--- config.mk ---
export PLATFORM = ihp-sg13g2
export DESIGN_NAME = core_run_ctrl
export DESIGN_NICKNAME = d
export VERILOG_FILES = /design/src/rtl/core_run_ctrl.sv
export SDC_FILE = /design/constraint.sdc
export NUM_CORES = 1
export LEC_CHECK = 0
export ABC_AREA = 1
export ABC_CLOCK_PERIOD_IN_PS = 2900
export BUFFER_PORTS_ARGS = -buffer_cell sg13g2_buf_4
export CELL_PAD_IN_SITES_DETAIL_PLACEMENT = 1
export CELL_PAD_IN_SITES_GLOBAL_PLACEMENT = 2
export CORE_MARGIN = 20
export CORE_UTILIZATION = 29
export CTS_BUF_LIST = sg13g2_buf_4 sg13g2_buf_8
export DETAILED_ROUTE_END_ITERATION = 12
export GPL_TIMING_DRIVEN = 0
export MAX_ROUTING_LAYER = Metal4
export PLACE_DENSITY_LB_ADDON = 0.2
export SETUP_SLACK_MARGIN = 0.5
export SYNTH_ARGS = -nofsm -noshare
export SYNTH_HDL_FRONTEND = slang
export SYNTH_SLANG_ARGS = --single-unit
--- constraint.sdc ---
create_clock -name CLK -period 2.9 [get_ports CLK]
set_input_delay 0 -clock CLK [delete_from_list [all_inputs] [get_ports CLK]]
set_output_delay 0 -clock CLK [all_outputs]
set_load 0.03 [all_outputs]
--- src/rtl/core_run_ctrl.sv ---
// core_run_ctrl: run/halt/step sequencer for the rv32i core with breakpoint halt,
// plus register-file port arbitration that hands the port to the debugger while halted.
module core_run_ctrl #(
    parameter int DATA_WIDTH     = 32,
    parameter int REG_ADDR_WIDTH = 5,
    parameter bit RESET_RUN      = 1'b0
) (
    input  logic                      CLK,
    input  logic                      RSTn,
    input  logic                      cmd_valid,
    output logic                      cmd_ready,
    input  logic [1:0]                cmd_op,
    input  logic [DATA_WIDTH-1:0]     cmd_arg,
    output logic                      cmd_err,
    output logic                      cpu_stop,
    input  logic                      core_retire,
    input  logic [DATA_WIDTH-1:0]     core_next_pc,
    input  logic                      bp_enable,
    input  logic [DATA_WIDTH-1:0]     bp_addr,
    output logic                      halted,
    output logic [1:0]                halt_cause,
    output logic [DATA_WIDTH-1:0]     retired_count,
    input  logic                      dbg_req,
    input  logic                      dbg_we,
    input  logic [REG_ADDR_WIDTH-1:0] dbg_addr,
    input  logic [DATA_WIDTH-1:0]     dbg_wdata,
    output logic [DATA_WIDTH-1:0]     dbg_rdata,
    output logic                      dbg_ack,
    output logic                      dbg_err,
    input  logic [REG_ADDR_WIDTH-1:0] cpu_rf_addr,
    input  logic                      cpu_rf_we,
    input  logic [DATA_WIDTH-1:0]     cpu_rf_wdata,
    output logic [REG_ADDR_WIDTH-1:0] rf_addr,
    output logic                      rf_we,
    output logic [DATA_WIDTH-1:0]     rf_wdata,
    input  logic [DATA_WIDTH-1:0]     rf_rdata
);
    typedef enum logic [2:0] {HALTED, RUN, STEP, DBG_ISSUE, DBG_RESP} state_t;
    localparam logic [1:0] OP_START = 2'b01;
    localparam logic [1:0] OP_STOP  = 2'b10;
    localparam logic [1:0] OP_STEP  = 2'b11;
    state_t                  state, state_n;
    logic [DATA_WIDTH-1:0]   step_cnt, step_cnt_n;
    logic [1:0]              cause_n;
    logic                    run, issue, acc, retire, bp_hit, step_done, host_stop, halt;
    logic                    start, step_ok, cmd_err_n, dbg_ack_n, dbg_err_n, early_req;
    assign run       = state == RUN || state == STEP;
    assign issue     = state == DBG_ISSUE;
    assign cpu_stop  = !run;
    assign halted    = !run;
    assign cmd_ready = run || (state == HALTED && !dbg_req);
    assign rf_addr   = issue ? dbg_addr : cpu_rf_addr;
    assign rf_wdata  = issue ? dbg_wdata : cpu_rf_wdata;
    assign rf_we     = issue ? dbg_we && dbg_addr != '0 : cpu_rf_we && run;
    always_comb begin
        acc       = cmd_valid && cmd_ready;
        retire    = core_retire && run;
        bp_hit    = retire && bp_enable && core_next_pc == bp_addr;
        step_done = retire && state == STEP && step_cnt == DATA_WIDTH'(1);
        host_stop = acc && cmd_op == OP_STOP && run;
        halt      = host_stop || bp_hit || step_done;
        start     = acc && cmd_op == OP_START && state != RUN;
        step_ok   = acc && cmd_op == OP_STEP && state == HALTED && cmd_arg != '0;
        cmd_err_n = acc && cmd_op == OP_STEP && !step_ok;
        // a request seen while running is refused; skip the cycle right after any ack
        early_req = run && dbg_req && !dbg_ack;
        dbg_ack_n = issue || early_req;
        dbg_err_n = issue ? dbg_we && dbg_addr == '0 : early_req;
        state_n   = halt ? HALTED
                  : (state == HALTED && dbg_req && !dbg_ack) ? DBG_ISSUE
                  : start ? RUN
                  : step_ok ? STEP
                  : issue ? DBG_RESP
                  : state == DBG_RESP ? HALTED
                  : state;
        cause_n   = host_stop ? 2'b01 : bp_hit ? 2'b11 : step_done ? 2'b10
                  : (start || step_ok) ? 2'b00 : halt_cause;
        step_cnt_n = step_ok ? cmd_arg
                   : (retire && state == STEP) ? step_cnt - DATA_WIDTH'(1)
                   : step_cnt;
    end
    always_ff @(posedge CLK or negedge RSTn) begin
        if (!RSTn) begin
            state         <= RESET_RUN ? RUN : HALTED;
            halt_cause    <= 2'b00;
            retired_count <= '0;
            step_cnt      <= '0;
            cmd_err       <= 1'b0;
            dbg_ack       <= 1'b0;
            dbg_err       <= 1'b0;
            dbg_rdata     <= '0;
        end else begin
            state         <= state_n;
            halt_cause    <= cause_n;
            retired_count <= retired_count + DATA_WIDTH'(retire);
            step_cnt      <= step_cnt_n;
            cmd_err       <= cmd_err_n;
            dbg_ack       <= dbg_ack_n;
            dbg_err       <= dbg_err_n;
            dbg_rdata     <= issue ? rf_rdata : dbg_rdata;
        end
    end
endmodule

Word level (Yosys, flattened, before mapping)
Cells that the tools add are included.
{"block": "word_totals", "out_inout_bits": 110, "ram_bits": 0, "n_memories": 0, "latchBits": 0, "in_bits": 212, "regBits": 104, "mem_bits_ro": 0, "wordCells": 75}
{"block": "classes", "bitwise": 0, "eq_ne": 10, "n_lt_le_gt_ge": 0, "mux": 16, "n_addsub": 2, "mul": 0, "n_div": 0, "reduce_logical": 39, "shifts": 0}
{"op": "2-to-1 mux 32 bit", "count": 3}
{"op": "adder 32 x 1 -> 32 bit", "count": 1}
{"op": "== test 32 x 1 -> 1 bit, second input constant", "count": 1}
{"op": "== test 32 bit", "count": 1}
{"op": "nonzero test 32 bit", "count": 1}
{"op": "subtractor 32 x 1 -> 32 bit, second input constant", "count": 1}
{"op": "logical AND 1 bit", "count": 22}
{"op": "2-to-1 mux 3 bit", "count": 6}
{"op": "2-to-1 mux 2 bit", "count": 4}
{"op": "== test 3 x 2 -> 1 bit, second input constant", "count": 2}
{"op": "logical OR 1 bit", "count": 6}
{"op": "nonzero test 6 bit", "count": 1}
{"op": "zero test 5 bit", "count": 1}
{"op": "2-to-1 mux 5 bit", "count": 1}
{"op": "nonzero test 5 bit", "count": 1}
{"op": "== test 2 bit, second input constant", "count": 2}
{"op": "zero test 1 bit", "count": 4}
{"op": "nonzero test 4 bit", "count": 1}
{"op": "== test 3 x 1 -> 1 bit, second input constant", "count": 1}
{"op": "== test 3 bit, second input constant", "count": 1}
{"op": "zero test 3 bit", "count": 1}
{"op": "inequality test 3 x 1 -> 1 bit, second input constant", "count": 1}
{"op": "== test 2 x 1 -> 1 bit, second input constant", "count": 1}
{"op": "2-to-1 mux 1 bit", "count": 2}
{"op": "nonzero test 2 bit", "count": 1}

Logic depth before layout (Yosys ltp)
Gate-level depths: netlist of run 1.
{"block": "logic_depth", "word_depth": 12, "mapped_depth": 22, "mapped_depth_nobuf": 22}

Worst setup path after synthesis of run 1
No wires, ideal clock.
{"block": "synth_path", "path_type": "reg-to-reg", "from": "register step_cnt[0]", "to": "register step_cnt[27]", "path_stages_with_launch": 23, "path_buffers": 0, "setup_ps": 122, "arrival_time_ps": 2009, "path_slack_ps": 770, "required_ps": 2778, "period_less_slack_ps": 2130, "path_cell_list": "dfrbpq_1 -> nor2_1 -> nand2_2 -> nor2_2 -> nand2_2 -> nor2_2 -> nand3_1 -> nor2_1 -> nand2_2 -> nor2_2 -> nand2_2 -> nor2_1 -> nand2_2 -> nor2_2 -> nand2_2 -> nor3_2 -> nand3_1 -> nor2_2 -> nand2_1 -> nand2_1 -> nand2_1 -> nand2_1 -> o21ai_1"}
{"block": "synth_via", "elab_chain_len": 3}
{"element": "start, declared", "line": "43", "text": "logic [DATA_WIDTH-1:0] step_cnt, step_cnt_n;"}
{"element": "start signal, assigned", "line": "96", "text": "step_cnt <= step_cnt_n;"}
{"element": "subtractor 32 x 1 -> 32 bit", "line": "79", "text": ": (retire && state == STEP) ? step_cnt - DATA_WIDTH'(1)"}
{"element": "2-to-1 mux 32 bit", "line": "79"}
{"element": "2-to-1 mux 32 bit", "line": "78", "text": "step_cnt_n = step_ok ? cmd_arg"}
Every way passes these cells. The select of a mux whose other input is x is not followed.
A chain may end at the register's enable or synchronous reset.

Worst setup path in the final report of run 1
{"block": "layout_path", "from": "register step_cnt[0]", "to": "register step_cnt[30]"}
The elaborated chain is that of the path after synthesis.

==> results of run 1 <==
## power breakdown
part           internal [mW]  switching (mW)
Sequential              2.61           0.230
Combinational           1.10            1.21
Clock                  0.436           0.377
## per-stage QoR
step           worst slack, ns  instance area (um^2)  std cells  hold WS (ns)
2_1_floorplan            0.770                 10700        668        0.0970
3_3_place_gp             0.273                 15400        989         0.171
3_5_place_dp             0.235                 15600       1025         0.175
4_1_cts                  0.511                 17300       1127       0.00555
5_1_grt                  0.484                 17400       1146        0.0171
6_report                 0.651                 17400       1146        0.0229
## cells in the mapped netlist
cell type / number
inv_2: 2
a21oi_1: 22
nor3_2: 9
buf_1: 18
nor4_1: 19
xor2_1: 9
nand3_1: 32
a21o_1: 4
and2_1: 2
xnor2_1: 34
dfrbpq_1: 104
nor2b_1: 15
a22oi_1: 21
buf_4: 1
nor3_1: 10
nand4_1: 19
mux2_1: 67
nor2_2: 6
inv_1: 87
nand2b_1: 11
and4_1: 2
nand2_1: 64
o21ai_1: 42
nand2_2: 11
nor2_1: 55
nand3b_1: 2
## area by class of cell
cell class | instances | area [um^2] | area share [%]
Multi-Input combinational cell | 456 | 5020 | 28.8
Buffer | 19 | 145 | 0.832
Clock buffer | 17 | 401 | 2.30
Timing Repair Buffer | 453 | 6250 | 35.8
Sequential cell | 104 | 5100 | 29.2
Inverter | 89 | 488 | 2.80
Clock inverter | 8 | 43.5 | 0.250
## flip-flops by register name, indices dropped and copies added (netlist names)
signal and flops:
step_cnt 32, retired_count 32, cmd_err 1, dbg_rdata 32, state 3, halt_cause 2, dbg_err 1, dbg_ack 1
## logic make-up after synthesis
| family | after synthesis | share of synthesized area (%) |
|---|---|---|
| compound gates | 89 | 8.01 |
| xor+xnor | 43 | 5.82 |
| buf+inv | 108 | 5.90 |
| flops | 104 | 47.5 |
| mux | 67 | 11.3 |
| simple gates | 257 | 21.4 |
## worst paths after layout
check	end
setup / recovery	step_cnt[30]$_DFFE_PN0P_
hold / removal	step_cnt[21]$_DFFE_PN0P_
setup reg to reg	step_cnt[30]$_DFFE_PN0P_
hold reg to reg	retired_count[31]$_DFF_PN0_
max in group asynchronous	retired_count[6]$_DFF_PN0_
min in group asynchronous	step_cnt[7]$_DFFE_PN0P_
## layer usage
layer | routed length [um] | part of all wire (%) | global-route usage (%) | vias up
Metal5 | 0 | 0 | - | -
Metal1 | - | - | - | 3279
Metal3 | 19700 | 52 | 16.9 | 18
Metal2 | 18200 | 48 | 20.3 | 2857
Metal4 | 206 | 0.54 | 0 | 0
## what timing repair did
item / in CTS / in global routing
hold buffers: 64 / 0
setup buffers: 13 / 19
pin swaps: 8 / 15
hold endpoints to repair: 63 / 0
resized for setup: 4 / 10
cloned: 0 / 0
endpoints found under the setup margin: 31 / 41
## worst register-to-register path, stage by stage, from the launching register on
cell	delay, ns
dfrbpq_2	0.22
nor2_2	0.09
nand2_2	0.07
nor2_2	0.09
nand2_2	0.08
nor2_2	0.09
nand3_1	0.12
nor2_2	0.11
nand2_2	0.06
nor2_2	0.09
nand2_2	0.09
nor2_2	0.08
nand2_2	0.11
nor3_2	0.15
nand4_1	0.19
nor3_2	0.13
buf_8	0.11
nand2_2	0.06
xnor2_1	0.11
o21ai_1	0.08
==> flow_metrics.tcl, run 1 <==
set metrics [dict create \
    start_util_pct 29.6 \
    min_path_cells 3 \
    design.portCount 322 \
    fanout_violations 1 \
    hold_viol 0 \
    reg2reg_slack_ns 0.65 \
    die_h_um 232 \
    final_common_cell "buf_4" \
    grt_start_max_net_pins 17 \
    num_vias 6154 \
    drive_above_1_share_pct 33.7 \
    clock_path_buffers 2 \
    yosysWarnings 1 \
    synth.area.top_cells "dfrbpq_1, mux2_1, xnor2_1" \
    drt_iter0_drc 236 \
    clock-root-buffer "buf_8" \
    crit_path_max_incr_delay_ns 0.22 \
    grt_overflow 0 \
    nets 1352 \
    worstPathMaxFanout 6 \
    wl_mm 38.1 \
    syn_nets 880 \
    tns_ns 0 \
    timing.final.crit_share_pct 77.6 \
    cp.arrival_ns 2.35 \
    dieArea_mm2 0.0540 \
    synth_top_area_share_pct 47.5 \
    numClockSinks 104 \
    maxSlewViolCount 0 \
    final-setup-viol-count 0 \
    status "finished with violations" \
    gp_congestion 0.800 \
    nFillCells 2480 \
    die_width_um 232 \
    core-area_mm2 0.0363 \
    final_cell_mix "buf_4, dfrbpq_1, inv_1, buf_1, mux2_1" \
    drt_pass1_iterations 4 \
    crit_buf_inv 1 \
    drc_errors 0 \
    critical-path-slowest-cell "dfrbpq_2" \
    rows 50 \
    synth_seq_cells 104 \
    tightest_slew_ns 0.293 \
    htreeDepth 4 \
    synth_seq_area_share_pct 47.5 \
    synth_cell_type_count 26 \
    final_antenna_net_count 0 \
    grt_use_total_pct 12.8 \
    worst-setup-path-type "register to register" \
    hp-class "input port to register" \
    syn_inst 668 \
    grt_pass1_wl_mm 55.3 \
    maxCapViolations 0 \
    nWellTaps 0 \
    finish.utilization_pct 48.1 \
    avgSynthCellArea_um2 16.1 \
    power_density_mw_per_mm2 342 \
    dp_hpwl_mm 31.0 \
    worst_clock_skew_ns 0.00664 \
    violations "fanout limit" \
    yosys.area.top_type "dfrbpq_1" \
    total_power_mw 5.97 \
    leakagePower_nw 1220 \
    setup.worst_path.start "step_cnt[0]$_DFFE_PN0P_" \
    crit_family "simple AND/OR/NAND/NOR gates" \
    insertion_delay_ns 0.24 \
    grt_pass1_vias 7007 \
    r2r_start "step_cnt[0]$_DFFE_PN0P_" \
    fmax_mhz 445 \
    wire_per_inst_um 33.2 \
    drt-vias-per-instance 5.37 \
    synth_area_mm2 0.0107 \
    n_antenna_cell 0 \
    hp-start "cmd_arg[21]" \
    min_period_ns 2.25 \
    rsz0062_at_grt "false" \
    syn2layout_area_growth_pct 62.7 \
    cp_cell_sequence "nor2_2 > nand2_2 > nor2_2 > nand2_2 > nor2_2 > nand3_1 > nor2_2 > nand2_2 > nor2_2 > nand2_2 > nor2_2 > nand2_2 > nor3_2 > nand4_1 > nor3_2 > buf_8 > nand2_2 > xnor2_1 > o21ai_1" \
    cts_tree "built" \
    cp-end-kind "register" \
    slew_headroom_pct 88.3 \
    start_kind "register" \
    ir_worst_vdd_uv 6210 \
    place.port_buffers 321 \
    cp.required_ns 3.01 \
    antenna_found_initial 0 \
    clkSlewWorstSetupHoldPaths_ns 0.04 \
    cts_made_buffers 17 \
    r2r_cells 19 \
    cp.depth 19 \
]
(Power assumes the default switching activity.)
==> run 2: changes to the inputs <==
--- a/config.mk
+++ b/config.mk
@@ -6,12 +6,12 @@
 export NUM_CORES = 1
 export LEC_CHECK = 0
 export ABC_AREA = 1
-export ABC_CLOCK_PERIOD_IN_PS = 2900
+export ABC_CLOCK_PERIOD_IN_PS = 2000
 export BUFFER_PORTS_ARGS = -buffer_cell sg13g2_buf_4
 export CELL_PAD_IN_SITES_DETAIL_PLACEMENT = 1
 export CELL_PAD_IN_SITES_GLOBAL_PLACEMENT = 2
 export CORE_MARGIN = 20
-export CORE_UTILIZATION = 29
+export CORE_UTILIZATION = 26
 export CTS_BUF_LIST = sg13g2_buf_4 sg13g2_buf_8
 export DETAILED_ROUTE_END_ITERATION = 12
 export GPL_TIMING_DRIVEN = 0
==> constraint.sdc (replaced) <==
create_clock -name CLK -period 2 [get_ports CLK]
set_input_delay 0 -clock CLK [delete_from_list [all_inputs] [get_ports CLK]]
set_output_delay 0 -clock CLK [all_outputs]
set_load 0.03 [all_outputs]
==> flow_metrics.tcl, run 2 (synthesis gave the netlist of run 1 again) <==
set metrics [dict create \
    wire_per_inst_um 32.1 \
    tightest_slew_ns 0.339 \
    drc_errors 0 \
    fmax_mhz 401 \
    place.port_buffers 321 \
    gr-usage-metal3_pct 16.7 \
    n_antenna_cell 0 \
    violations "fanout limit, setup timing" \
    regToRegEndpoint "step_cnt[1]$_DFFE_PN0P_" \
    cts_tree "built" \
    antenna_found_initial 0 \
    cpMostUsedCell "buf_1" \
    hold_viol 0 \
    nets 1533 \
    ir_worst_vdd_uv 8150 \
    clkSlewWorstSetupHoldPaths_ns 0.04 \
    hp-class "input port to register" \
    hp-start "cmd_op[1]" \
    grt_use_total_pct 12.8 \
    cp.arrival_ns 2.60 \
    grt_pass1_wl_mm 60.6 \
    cp-end-kind "register" \
    die_width_um 243 \
    power_density_mw_per_mm2 507 \
    r2r_start "step_cnt[0]$_DFFE_PN0P_" \
    crit_buf_inv 28 \
    rsz0062_at_grt "true" \
    htreeDepth 4 \
    grt_util_metal4_pct 0.126 \
    core-area_mm2 0.0406 \
    crit_path_max_incr_delay_ns 0.20 \
    dieArea_mm2 0.0591 \
    cts_made_buffers 17 \
    gp_congestion 0.774 \
    drt_iter0_drc 263 \
    tns_ns -10.24 \
    clock_path_buffers 2 \
    min_to "cmd_err$_DFF_PN0_" \
    final_common_cell "buf_4" \
    start_kind "register" \
    grt_start_max_net_pins 17 \
    worst_slack_ns -0.493 \
    worstPathMaxFanout 2 \
    num_vias 6914 \
    cp.required_ns 2.11 \
    busiest_layer "Metal2" \
    total_power_mw 9.94 \
    grt_overflow 0 \
    rows 53 \
    fanout_violations 1 \
    final-setup-viol-count 51 \
    worst-setup-path-type "register to register" \
    start_util_pct 26.4 \
    leakagePower_nw 1360 \
    wl_mm 42.8 \
    timing.final.crit_share_pct 125 \
    critical-path-slowest-cell "dfrbpq_2" \
    min_path_cells 4 \
    syn2layout_area_growth_pct 82.7 \
    maxCapViolations 0 \
    dp_hpwl_mm 31.6 \
    status "finished with violations" \
    grt_util_metal2_pct 20.5 \
    design.portCount 322 \
    final_antenna_net_count 0 \
    worst_clock_skew_ns 0.00787 \
    clock-root-buffer "buf_8" \
    grt_pass1_vias 7723 \
    min_period_ns 2.49 \
    maxSlewViolCount 0 \
    drt_pass1_iterations 4 \
    drt-vias-per-instance 5.18 \
    reg_top3 "dbg_rdata (32), retired_count (32), step_cnt (32)" \
    slew_headroom_pct 86.5 \
    numClockSinks 104 \
    insertion_delay_ns 0.24 \
    die_h_um 243 \
    nWellTaps 0 \
    reg2reg_slack_ns -0.49 \
    final_cell_mix "buf_4, buf_1, dfrbpq_1, inv_1, mux2_1" \
    r2r_cells 31 \
    drive_above_1_share_pct 37.8 \
    crit_family "buffers and inverters" \
]
[run 2: cell types whose count changed in the layout (fill, tap and decap cells not counted), moves of 8 or more]
cell / before / now
nand2_1: 64 / 54
buf_8: 19 / 41
buf_1: 75 / 174
nor2_2: 11 / 19
buf_2: 8 / 57
nor2_1: 50 / 42
nand2_2: 11 / 21
[run 2: layout make-up]
class / instances / area, um^2
fill: 2817 / 21000
clock buffer: 17 / 401
clock inverter: 15 / 81.6
timing repair buffer: 634 / 8120
sequential: 104 / 5110
inverter: 89 / 517
buffer: 19 / 247
multi-input combinational: 456 / 5130
[run 2: where the power goes]
part / switching, mW / internal [mW]
Sequential: 0.337 / 3.79
Combinational: 2.17 / 2.42
Clock: 0.584 / 0.644
Total: 3.09 / 6.85
[run 2: worst register-to-register path: cells and delay by family (launching register included)]
kind	cells	stage delay (ns)
buf+inv	28	1.92
flops	1	0.20
simple gates	2	0.14
compound gates	1	0.10
[run 2: through the flow]
step / instance area, um^2 / hold slack [ns] / setup slack, ns / util (%) / cells
global route: 19600 / 0.00508 / -0.617 / 48.3 / 1334
detailed placement: 15700 / 0.173 / -0.622 / 38.6 / 1025
finish: 19600 / 0.00963 / -0.493 / 48.3 / 1334
global placement: 15400 / 0.169 / -0.620 / 38.0 / 989
CTS: 18700 / -0.000473 / -0.173 / 46.1 / 1289
floorplan: 10800 / 0.0970 / -0.115 / - / 668
[run 2: timing repair]
item                       CTS  global route
hold buffers                65             0
setup buffers              167            45
setup endpoints to repair   99            95
hold endpoints to repair    62             0
pin swaps                   34            45
gates cloned                 0             0
gates resized for setup     59           109
[run 2: worst max-delay path by stage]
| stage | slack, ns | cells past startpoint | from | endpoint |
|---|---|---|---|---|
| finish | -0.49 | 31 | step_cnt[0]$_DFFE_PN0P_ | step_cnt[1]$_DFFE_PN0P_ |
| global route | -0.62 | 31 | step_cnt[0]$_DFFE_PN0P_ | step_cnt[1]$_DFFE_PN0P_ |
| CTS | -0.17 | 15 | state[2]$_DFFE_PN0P_ | retired_count[31]$_DFF_PN0_ |
| detailed placement | -0.62 | 14 | state[1]$_DFFE_PN0P_ | retired_count[28]$_DFF_PN0_ |
| global placement | -0.62 | 14 | state[1]$_DFFE_PN0P_ | retired_count[28]$_DFF_PN0_ |
| floorplan | -0.11 | 14 | state[0]$_DFFE_PN0P_ | retired_count[28]$_DFF_PN0_ |
[run 2: layer usage]
layer   share of wire, %  vias up  wire length, um
Metal4              0.86        0              367
Metal2                48     3205            20700
Metal5                 0        -                0
Metal3                51       52            21800
Metal1                 -     3657                -
